[config.mk]
export PLATFORM = asap7
export DESIGN_NAME = id_exe_elastic_flat
export DESIGN_NICKNAME = d
export VERILOG_FILES = /design/src/rtl/id_exe_elastic_if.sv /design/src/rtl/id_exe_elastic.sv /design/src/flat_wrapper.sv
export SDC_FILE = /design/constraint.sdc
export NUM_CORES = 1
export LEC_CHECK = 0
export ABC_AREA = 1
export BUFFER_PORTS_ARGS = -buffer_cell BUFx2_ASAP7_75t_R
export CORE_MARGIN = 0.5
export CORE_UTILIZATION = 50
export CORNER = TC
export DETAILED_ROUTE_END_ITERATION = 8
export PLACE_DENSITY = 0.76
export SLEW_MARGIN = 20
export SYNTH_ARGS = -nofsm -noshare
export SYNTH_HDL_FRONTEND = slang
export SYNTH_SLANG_ARGS = --single-unit
[constraint.sdc]
# times in ps, capacitances in fF
create_clock -name clk -period 1460 [get_ports clk]
set_clock_uncertainty 10 [all_clocks]
set_input_delay 219 -clock clk [delete_from_list [all_inputs] [get_ports clk]]
set_output_delay 219 -clock clk [all_outputs]
set_load 2 [all_outputs]
[src/rtl/id_exe_elastic_if.sv]
// Decode-to-execute bundle handshake: the producer drives valid and the bundle,
// and the consumer returns ready.
interface id_exe_elastic_if #(
    parameter int ADDR_W    = 32,
    parameter int DATA_W    = 32,
    parameter int ALUCTRL_W = 4
);
    logic                 valid;
    logic                 ready;
    logic [ADDR_W-1:0]    pc;
    logic [ADDR_W-1:0]    branch_addr;
    logic [ADDR_W-1:0]    write_addr;
    logic [DATA_W-1:0]    reg1;
    logic [DATA_W-1:0]    reg2;
    logic [DATA_W-1:0]    sw;
    logic [DATA_W-1:0]    write;
    logic [ALUCTRL_W-1:0] aluctrl;
    logic                 lwsrc;
    logic                 movsrc;
    logic                 reg_write;
    logic                 dm_read;
    logic                 dm_write;

    modport master (
        output valid, pc, branch_addr, write_addr, reg1, reg2, sw, write,
               aluctrl, lwsrc, movsrc, reg_write, dm_read, dm_write,
        input  ready
    );

    modport slave (
        input  valid, pc, branch_addr, write_addr, reg1, reg2, sw, write,
               aluctrl, lwsrc, movsrc, reg_write, dm_read, dm_write,
        output ready
    );
endinterface

[src/rtl/id_exe_elastic.sv]
// ID->EXE pipeline register with valid/ready handshake, optional skid entry,
// synchronous flush and a saturating stall-cycle counter.
module id_exe_elastic #(
    parameter int                   ADDR_W    = 32,
    parameter int                   DATA_W    = 32,
    parameter int                   ALUCTRL_W = 4,
    parameter logic [ALUCTRL_W-1:0] ALU_NOP   = '0,
    parameter bit                   SKID_EN   = 1'b1,
    parameter int                   SCNT_W    = 16
) (
    input  logic              clk,
    input  logic              rst,
    input  logic              i_flush,
    id_exe_elastic_if.slave   i_id,
    id_exe_elastic_if.master  o_exe,
    output logic [SCNT_W-1:0] o_stall_cnt
);
    typedef struct packed {
        logic [ADDR_W-1:0]    pc;
        logic [ADDR_W-1:0]    branch_addr;
        logic [ADDR_W-1:0]    write_addr;
        logic [DATA_W-1:0]    reg1;
        logic [DATA_W-1:0]    reg2;
        logic [DATA_W-1:0]    sw;
        logic [DATA_W-1:0]    write;
        logic [ALUCTRL_W-1:0] aluctrl;
        logic                 lwsrc;
        logic                 movsrc;
        logic                 reg_write;
        logic                 dm_read;
        logic                 dm_write;
    } bndl_t;

    typedef enum logic [1:0] {
        ST_EMPTY = 2'd0,
        ST_FULL  = 2'd1,
        ST_SKID  = 2'd2
    } state_t;

    state_t            r_state, w_state_nx;
    bndl_t             r_main, r_skid, w_id;
    logic              w_acc, w_take, w_exe_valid;
    logic              w_main_ld, w_main_from_skid, w_skid_ld;
    logic [SCNT_W-1:0] r_stall;

    assign w_id.pc          = i_id.pc;
    assign w_id.branch_addr = i_id.branch_addr;
    assign w_id.write_addr  = i_id.write_addr;
    assign w_id.reg1        = i_id.reg1;
    assign w_id.reg2        = i_id.reg2;
    assign w_id.sw          = i_id.sw;
    assign w_id.write       = i_id.write;
    assign w_id.aluctrl     = i_id.aluctrl;
    assign w_id.lwsrc       = i_id.lwsrc;
    assign w_id.movsrc      = i_id.movsrc;
    assign w_id.reg_write   = i_id.reg_write;
    assign w_id.dm_read     = i_id.dm_read;
    assign w_id.dm_write    = i_id.dm_write;

    assign w_exe_valid = (r_state != ST_EMPTY);
    assign w_take      = w_exe_valid & o_exe.ready;

    // With the skid entry, ready depends only on state so it never forms a
    // combinational path back from EXE to ID.
    generate
        if (SKID_EN) begin : g_skid
            assign i_id.ready = (r_state != ST_SKID);
        end else begin : g_noskid
            assign i_id.ready = (r_state == ST_EMPTY) | o_exe.ready;
        end
    endgenerate

    assign w_acc = i_id.valid & i_id.ready;

    always_comb begin
        w_state_nx       = r_state;
        w_main_ld        = 1'b0;
        w_main_from_skid = 1'b0;
        w_skid_ld        = 1'b0;
        if (i_flush) begin
            w_state_nx = ST_EMPTY;
        end else begin
            case (r_state)
                ST_EMPTY: begin
                    if (w_acc) begin
                        w_state_nx = ST_FULL;
                        w_main_ld  = 1'b1;
                    end
                end
                ST_FULL: begin
                    if (w_acc && w_take) begin
                        w_main_ld = 1'b1;
                    end else if (w_acc && SKID_EN) begin
                        w_state_nx = ST_SKID;
                        w_skid_ld  = 1'b1;
                    end else if (!w_acc && w_take) begin
                        w_state_nx = ST_EMPTY;
                    end
                end
                ST_SKID: begin
                    if (w_take) begin
                        w_state_nx       = ST_FULL;
                        w_main_ld        = 1'b1;
                        w_main_from_skid = 1'b1;
                    end
                end
                default: w_state_nx = ST_EMPTY;
            endcase
        end
    end

    always_ff @(posedge clk or posedge rst) begin
        if (rst) begin
            r_state        <= ST_EMPTY;
            r_main         <= '0;
            r_main.aluctrl <= ALU_NOP;
            r_skid         <= '0;
        end else begin
            r_state <= w_state_nx;
            if (w_main_ld) r_main <= w_main_from_skid ? r_skid : w_id;
            if (w_skid_ld) r_skid <= w_id;
        end
    end

    always_ff @(posedge clk or posedge rst) begin
        if (rst) begin
            r_stall <= '0;
        end else if (w_exe_valid && !o_exe.ready && (r_stall != {SCNT_W{1'b1}})) begin
            r_stall <= r_stall + SCNT_W'(1);
        end
    end

    assign o_stall_cnt = r_stall;

    // Side-effecting controls are masked so an empty slot reads as a NOP.
    assign o_exe.valid       = w_exe_valid;
    assign o_exe.pc          = r_main.pc;
    assign o_exe.branch_addr = r_main.branch_addr;
    assign o_exe.write_addr  = r_main.write_addr;
    assign o_exe.reg1        = r_main.reg1;
    assign o_exe.reg2        = r_main.reg2;
    assign o_exe.sw          = r_main.sw;
    assign o_exe.write       = r_main.write;
    assign o_exe.aluctrl     = r_main.aluctrl;
    assign o_exe.lwsrc       = r_main.lwsrc;
    assign o_exe.movsrc      = r_main.movsrc;
    assign o_exe.reg_write   = r_main.reg_write & w_exe_valid;
    assign o_exe.dm_read     = r_main.dm_read & w_exe_valid;
    assign o_exe.dm_write    = r_main.dm_write & w_exe_valid;
endmodule
[src/flat_wrapper.sv]
// flat-port wrapper written by rule: the top's interface ports become plain ports
module id_exe_elastic_flat 
#(
    parameter int                   ADDR_W    = 32,
    parameter int                   DATA_W    = 32,
    parameter int                   ALUCTRL_W = 4,
    parameter logic [ALUCTRL_W-1:0] ALU_NOP   = '0,
    parameter bit                   SKID_EN   = 1'b1,
    parameter int                   SCNT_W    = 16
)
  (clk, rst, i_flush, o_stall_cnt, i_id_valid, i_id_pc, i_id_branch_addr, i_id_write_addr, i_id_reg1, i_id_reg2, i_id_sw, i_id_write, i_id_aluctrl, i_id_lwsrc, i_id_movsrc, i_id_reg_write, i_id_dm_read, i_id_dm_write, i_id_ready, o_exe_valid, o_exe_pc, o_exe_branch_addr, o_exe_write_addr, o_exe_reg1, o_exe_reg2, o_exe_sw, o_exe_write, o_exe_aluctrl, o_exe_lwsrc, o_exe_movsrc, o_exe_reg_write, o_exe_dm_read, o_exe_dm_write, o_exe_ready);
  id_exe_elastic_if #(.ADDR_W(ADDR_W), .DATA_W(DATA_W), .ALUCTRL_W(ALUCTRL_W)) i_id_i ();
  id_exe_elastic_if #(.ADDR_W(ADDR_W), .DATA_W(DATA_W), .ALUCTRL_W(ALUCTRL_W)) o_exe_i ();
  input  logic clk;
  input  logic rst;
  input  logic i_flush;
  output logic [SCNT_W-1:0] o_stall_cnt;
  input wire logic [$bits(i_id_i.valid)-1:0] i_id_valid;
  input wire logic [$bits(i_id_i.pc)-1:0] i_id_pc;
  input wire logic [$bits(i_id_i.branch_addr)-1:0] i_id_branch_addr;
  input wire logic [$bits(i_id_i.write_addr)-1:0] i_id_write_addr;
  input wire logic [$bits(i_id_i.reg1)-1:0] i_id_reg1;
  input wire logic [$bits(i_id_i.reg2)-1:0] i_id_reg2;
  input wire logic [$bits(i_id_i.sw)-1:0] i_id_sw;
  input wire logic [$bits(i_id_i.write)-1:0] i_id_write;
  input wire logic [$bits(i_id_i.aluctrl)-1:0] i_id_aluctrl;
  input wire logic [$bits(i_id_i.lwsrc)-1:0] i_id_lwsrc;
  input wire logic [$bits(i_id_i.movsrc)-1:0] i_id_movsrc;
  input wire logic [$bits(i_id_i.reg_write)-1:0] i_id_reg_write;
  input wire logic [$bits(i_id_i.dm_read)-1:0] i_id_dm_read;
  input wire logic [$bits(i_id_i.dm_write)-1:0] i_id_dm_write;
  output wire logic [$bits(i_id_i.ready)-1:0] i_id_ready;
  output wire logic [$bits(o_exe_i.valid)-1:0] o_exe_valid;
  output wire logic [$bits(o_exe_i.pc)-1:0] o_exe_pc;
  output wire logic [$bits(o_exe_i.branch_addr)-1:0] o_exe_branch_addr;
  output wire logic [$bits(o_exe_i.write_addr)-1:0] o_exe_write_addr;
  output wire logic [$bits(o_exe_i.reg1)-1:0] o_exe_reg1;
  output wire logic [$bits(o_exe_i.reg2)-1:0] o_exe_reg2;
  output wire logic [$bits(o_exe_i.sw)-1:0] o_exe_sw;
  output wire logic [$bits(o_exe_i.write)-1:0] o_exe_write;
  output wire logic [$bits(o_exe_i.aluctrl)-1:0] o_exe_aluctrl;
  output wire logic [$bits(o_exe_i.lwsrc)-1:0] o_exe_lwsrc;
  output wire logic [$bits(o_exe_i.movsrc)-1:0] o_exe_movsrc;
  output wire logic [$bits(o_exe_i.reg_write)-1:0] o_exe_reg_write;
  output wire logic [$bits(o_exe_i.dm_read)-1:0] o_exe_dm_read;
  output wire logic [$bits(o_exe_i.dm_write)-1:0] o_exe_dm_write;
  input wire logic [$bits(o_exe_i.ready)-1:0] o_exe_ready;
  assign i_id_i.valid = i_id_valid;
  assign i_id_i.pc = i_id_pc;
  assign i_id_i.branch_addr = i_id_branch_addr;
  assign i_id_i.write_addr = i_id_write_addr;
  assign i_id_i.reg1 = i_id_reg1;
  assign i_id_i.reg2 = i_id_reg2;
  assign i_id_i.sw = i_id_sw;
  assign i_id_i.write = i_id_write;
  assign i_id_i.aluctrl = i_id_aluctrl;
  assign i_id_i.lwsrc = i_id_lwsrc;
  assign i_id_i.movsrc = i_id_movsrc;
  assign i_id_i.reg_write = i_id_reg_write;
  assign i_id_i.dm_read = i_id_dm_read;
  assign i_id_i.dm_write = i_id_dm_write;
  assign i_id_ready = i_id_i.ready;
  assign o_exe_valid = o_exe_i.valid;
  assign o_exe_pc = o_exe_i.pc;
  assign o_exe_branch_addr = o_exe_i.branch_addr;
  assign o_exe_write_addr = o_exe_i.write_addr;
  assign o_exe_reg1 = o_exe_i.reg1;
  assign o_exe_reg2 = o_exe_i.reg2;
  assign o_exe_sw = o_exe_i.sw;
  assign o_exe_write = o_exe_i.write;
  assign o_exe_aluctrl = o_exe_i.aluctrl;
  assign o_exe_lwsrc = o_exe_i.lwsrc;
  assign o_exe_movsrc = o_exe_i.movsrc;
  assign o_exe_reg_write = o_exe_i.reg_write;
  assign o_exe_dm_read = o_exe_i.dm_read;
  assign o_exe_dm_write = o_exe_i.dm_write;
  assign o_exe_i.ready = o_exe_ready;
  id_exe_elastic #(.ADDR_W(ADDR_W), .DATA_W(DATA_W), .ALUCTRL_W(ALUCTRL_W), .ALU_NOP(ALU_NOP), .SKID_EN(SKID_EN), .SCNT_W(SCNT_W)) u_core (.clk(clk), .rst(rst), .i_flush(i_flush), .i_id(i_id_i), .o_exe(o_exe_i), .o_stall_cnt(o_stall_cnt));
endmodule
**After elaboration in Yosys (flattened, before gate mapping)**

Index checks and enable logic that the tools add are counted.

- Reduce and logical (&&, ||, !) cells: 9
- $add $sub $neg: 1
- Muxes and demuxes: 18
- $mul: 0
- Equality and inequality tests: 8
- Bitwise gates (word level): 5
- Div/mod/pow operators: 0
- Shifts and indexed selects: 0
- Magnitude comparators: 0

Operators with widths:

| cell | count |
|---|---|
| $mux W233 | 1 |
| $add A16 B1 Y16 const B | 1 |
| $ne A16 B16 Y1 const B | 1 |
| $mux W2 | 6 |
| $mux W1 | 9 |
| $ne A3 B2 Y1 const B | 2 |
| $pmux W2 S3 | 1 |
| $and A1 B1 Y1 | 5 |
| $logic_and A1 B1 Y1 | 4 |
| $ne A4 B2 Y1 const B | 1 |
| $reduce_and A4 Y1 | 1 |
| $ne A3 B3 Y1 const B | 1 |
| $pmux W1 S3 | 1 |
| $eq A2 B1 Y1 const B | 1 |
| $eq A2 B2 Y1 const B | 1 |
| $logic_not A1 Y1 | 2 |
| $logic_not A2 Y1 | 1 |
| $ne A2 B2 Y1 const B | 1 |
| $reduce_bool A2 Y1 | 1 |

- Bits in read-only memories: 0
- Word-level logic and storage cells: 69
- Bits of input ports: 238
- Memories kept: 0
- Register bits after elaboration: 484
- Bits in latches: 0
- RAM bits: 0
- Output and inout port bits: 251

**Longest topological paths before layout**

- Word-level depth: 9
- Depth in mapped cells: 9
- Gate-level depth less buffers: 7

**Worst setup path after synthesis**

Ideal clock, no wire load.

- Path type: input -> register
- From: input port o_exe_ready
- To: register, netlist name u_core.o_exe.aluctrl[3]
- Library setup time: 19.0 ps
- Data arrival time: 396.3 ps
- Slack: 1,034.7 ps
- Required time: 1,431.0 ps
- Path buffers: 3
- Stages: 7
- Cell sequence: AOI21x1 > INVx2 > AND4x1 > BUFx3 > BUFx4f > BUFx3 > AO21x1

- Cells in the longest elaborated chain, start to end: 5
- Elaborated cells on any way between the ends: 9
- Classes of those cells: mux: 7; bitwise: 1; reduce/logical: 1

Ends and longest elaborated chain:

| element | line | source |
|---|---|---|
| start, declared | flat_wrapper.sv:47 | `input wire logic [$bits(o_exe_i.ready)-1:0] o_exe_ready;` |
| $and A1 B1 Y1 (*) | id_exe_elastic.sv:61 | `assign w_take = w_exe_valid & o_exe.ready;` |
| $logic_and A1 B1 Y1 / $mux W1 (equally long branches) | id_exe_elastic.sv:91, id_exe_elastic.sv:101 |  |
| $mux W1 (on tied branches) | id_exe_elastic.sv:91, id_exe_elastic.sv:83 |  |
| $pmux W1 S3 / $mux W1 (equally long branches) | id_exe_elastic.sv:83, id_exe_elastic.sv:80 |  |
| $mux W1 / $mux W233 (equally long branches) | id_exe_elastic.sv:80, id_exe_elastic.sv:120 |  |

Every way passes the cells marked *; elsewhere a longest branch is shown, timed or not.
A chain may end at the register's enable or synchronous reset.

**Worst setup path after layout**

- From: input port o_exe_ready
- To: register u_core.r_main, in the netlist u_core.o_exe.reg1[24]

- Cells in the longest elaborated chain, start to end: 5
- Elaborated cells on any way between the ends: 9
- Classes of those cells: mux: 7; bitwise: 1; reduce/logical: 1

Ends and longest elaborated chain:

| element | line | source |
|---|---|---|
| $and A1 B1 Y1 (*) | id_exe_elastic.sv:61 |  |
| $logic_and A1 B1 Y1 / $mux W1 (equally long branches) | id_exe_elastic.sv:91, id_exe_elastic.sv:101 |  |
| $mux W1 (on tied branches) | id_exe_elastic.sv:91, id_exe_elastic.sv:83 |  |
| $pmux W1 S3 / $mux W1 (equally long branches) | id_exe_elastic.sv:83, id_exe_elastic.sv:80 |  |
| $mux W1 / $mux W233 (equally long branches) | id_exe_elastic.sv:80, id_exe_elastic.sv:120 |  |
| end signal, assigned | id_exe_elastic.sv:120 | `if (w_main_ld) r_main <= w_main_from_skid ? r_skid : w_id;` |
| end, declared | id_exe_elastic.sv:41 | `bndl_t r_main, r_skid, w_id;` |

Marks and branches as above.

==> results.yml <==
run_status:
  status: "finished clean"
worst_setup_path:
  crit_type: "in2reg"
  cp.arrival_ps: 744
  ff2ff_path_depth: 10
  worstSetupStartpointType: "input pin"
  rrSetupSlack_ps: 831
  cp_max_fo: 78
  cp.required_ps: 1526
  end_kind: "register"
timing:
  finalHoldViolCount: 0
  setup_viol: 0
  period_needed_ps: 678
  slew_headroom_pct: 9.66
  fin_tns_setup_ps: 0
  fmax_mhz: 1480
  worst_pin_slew_ps: 289
  slew_viol_final: 0
  final.period_utilization_pct: 46.4
  holdWs_ps: 53.4
  rsz0062_at_grt: "false"
synthesis:
  avgSynthCellArea_um2: 0.125
  syn_area_um2: 388
  ys_warn_count: 1
  syn-instance-count: 3099
  yosysUniqueCellTypes: 25
  synth_seq_cells: 484
  seq_area_frac_synth_pct: 47.2
clock_network:
  cts_max_level: 1
  cts_buffer_depth: 3
  cts_tree: "built"
  cts_sinks: 484
  cts-resized-gates: 0
  cts_made_buffers: 27
  cts_setup_buffers: 0
  hold_buffers: 0
  clk_pin_slew_ps: 18
  clock_latency_ps: 103
  root_buffer: "BUFx8"
die:
  die_w_um: 28.9
  initial_utilization_pct: 50.2
  coreArea_um2: 773
  design.portCount: 489
  rows: 103
  die_h_um: 28.9
  fp.dieArea_um2: 834
route:
  first_pass_iters: 4
  dr_wl_m3_um: 3440
  drc_errors: 0
  wl_per_cell_um: 1.75
  first_iter_violations: 612
  num_vias: 24800
  antenna_left: 0
  wl_m4_um: 707
  m2Wirelength_um: 2560
  via_per_inst: 6.16
  totalWireLength_um: 7030
placed_design:
  dp_hpwl_um: 4940
  gp_congestion: 0.556
  port_buffers: 488
  dp.cells: 3963
worst_hold_path:
  min_path_type: "reg2reg"
  holdPathStages: 1
pwr:
  internal_power_uw: 828
  clkPwrFrac_pct: 23.4
  swShare_pct: 33.0
  p_sw_uw: 408
  p_seq_share_pct: 45.8
  power.leakage_nw: 280
  pwr_density_cell_nw_per_um2: 2830
  power_mw: 1.24
  p_comb_share_pct: 30.9
  ir_drop_mv: 1.48
cells_and_area:
  final_cells: 4017
  layout-drive-gt1-share_pct: 15.7
  syn2layout_area_growth_pct: 12.5
  final_core_util_pct: 56.5
  fin_nets: 3979
  num_antenna_cells: 0
grt:
  gr-total-overflow: 0
  first_global_vias: 22900
  grt_pass1_wl_um: 11300
  grt_use_total_pct: 10.1
  grt_max_degree: 139
run:
  maxCapViolCount: 0
[through the flow]
step                      cell area [µm²]  worst slack (ps)
after floorplan                       410               563
after global placement                423               765
after detailed placement              423               761
after CTS                             434               866
after global routing                  437               794
final                                 437               782
[state kept, by name, indices dropped and copies added, names as in the netlist, 2 cells and up]
| register | count |
|---|---|
| u_core.o_exe.write_addr | 32 |
| u_core.o_exe.reg2 | 32 |
| u_core.r_state | 2 |
| u_core.o_exe.write | 32 |
| u_core.o_stall_cnt | 16 |
| u_core.o_exe.aluctrl | 4 |
| u_core.r_skid | 233 |
| u_core.r_main | 3 |
| u_core.o_exe.branch_addr | 32 |
| u_core.o_exe.reg1 | 32 |
| u_core.o_exe.pc | 32 |
| u_core.o_exe.sw | 32 |
[layer usage]
layer,up-vias,GRT usage [%]
M1,9742,-
M2,13300,24.1
M3,1367,20.6
M4,351,2.55
M5,2,2.64
M6,0,0
M7,-,0
[area by class of cell]
class	count	area [µm²]
tap	258	7.52
clock inverter	6	0.598
inverter	725	31.8
sequential	484	183
tie	484	21.2
timing repair buffer	514	41.5
clock buffer	41	10.5
fill	4103	336
multi-input combinational	1505	140
[cells by family (layout without fill, tap and decap cells)]
kind of cell,after synthesis,in the layout,share of synthesized area [%]
compound gates,723,723,18.2
buf+inv,1109,1286,16.6
other cells,1,484,0.0113
xor+xnor,8,8,0.330
simple gates,774,774,17.6
flops,484,484,47.2
[final timing paths]
| kind | start | to |
|---|---|---|
| worst min register to register | u_core.o_stall_cnt[15] | u_core.o_stall_cnt[15] |
| worst max-delay path | o_exe_ready | u_core.o_exe.reg1[24] |
| min in group asynchronous | rst | u_core.r_skid[190] |
| max in group asynchronous | rst | u_core.o_exe.pc[10] |
| worst max register to register | u_core.r_state[1] | u_core.r_skid[65] |
| worst min-delay path | u_core.o_stall_cnt[15] | u_core.o_stall_cnt[15] |
[critical path: stages]
cell,delay (ps)
BUFx2,24
AOI21x1,46
INVx2,28
AND4x1,28
BUFx10,34
BUFx24,54
BUFx10,55
BUFx24,32
BUFx24,53
NOR2x1,22
AO21x1,20
[power groups by stage]
stage	clock network [mW]	logic (mW)	registers [mW]
finish	0.289	0.382	0.566
global route	0.303	0.404	0.572
CTS	0.293	0.380	0.567
detailed placement	0	0.378	0.574
global placement	0	0.373	0.573
floorplan	0	0.342	0.568
[cells in the final DEF, fill, tap and decap left out, types with 2 or more instances in the layout]
cell type	n
BUFx16f	24
DFFASRHQNx1	484
XOR2x2	8
NAND2x1	258
INVx8	2
BUFx2	491
AND2x2	11
INVx2	2
AO21x1	469
TIEHIx1	484
BUFx8	10
NAND3x1	3
BUFx3	6
NAND2x2	2
NOR2x1	488
OAI21x1	241
BUFx6f	5
AOI21x1	11
BUFx24	7
INVx1	722
INVx3	2
AND3x1	3
BUFx10	12
NOR3x1	5
[cells in the mapped netlist]
master       number  area (µm²)
BUFx3            45        3.94
TIEHIx1           1      0.0437
BUFx12f          12        3.15
NAND2x2           2       0.292
BUFx6f           14        2.04
BUFx2           293        21.4
OR3x1             1      0.0875
AOI21x1          11        1.28
DFFASRHQNx1     484         183
AO21x1          469        41.0
OA211x2           1       0.117
AND3x1            4       0.350
AND4x1            1       0.102
OAI21x1         241        28.1
OR2x2             1      0.0875
AND2x2           11       0.962
NOR3x1            5       0.802
XOR2x2            8        1.28
INVx1           723        31.6
BUFx4f           20        2.33
NAND2x1         258        22.6
OA21x2            1       0.102
INVx2             2       0.117
NOR2x1          488        42.7
NAND3x1           3       0.481
No activity file was read; power rests on OpenSTA's default activity.
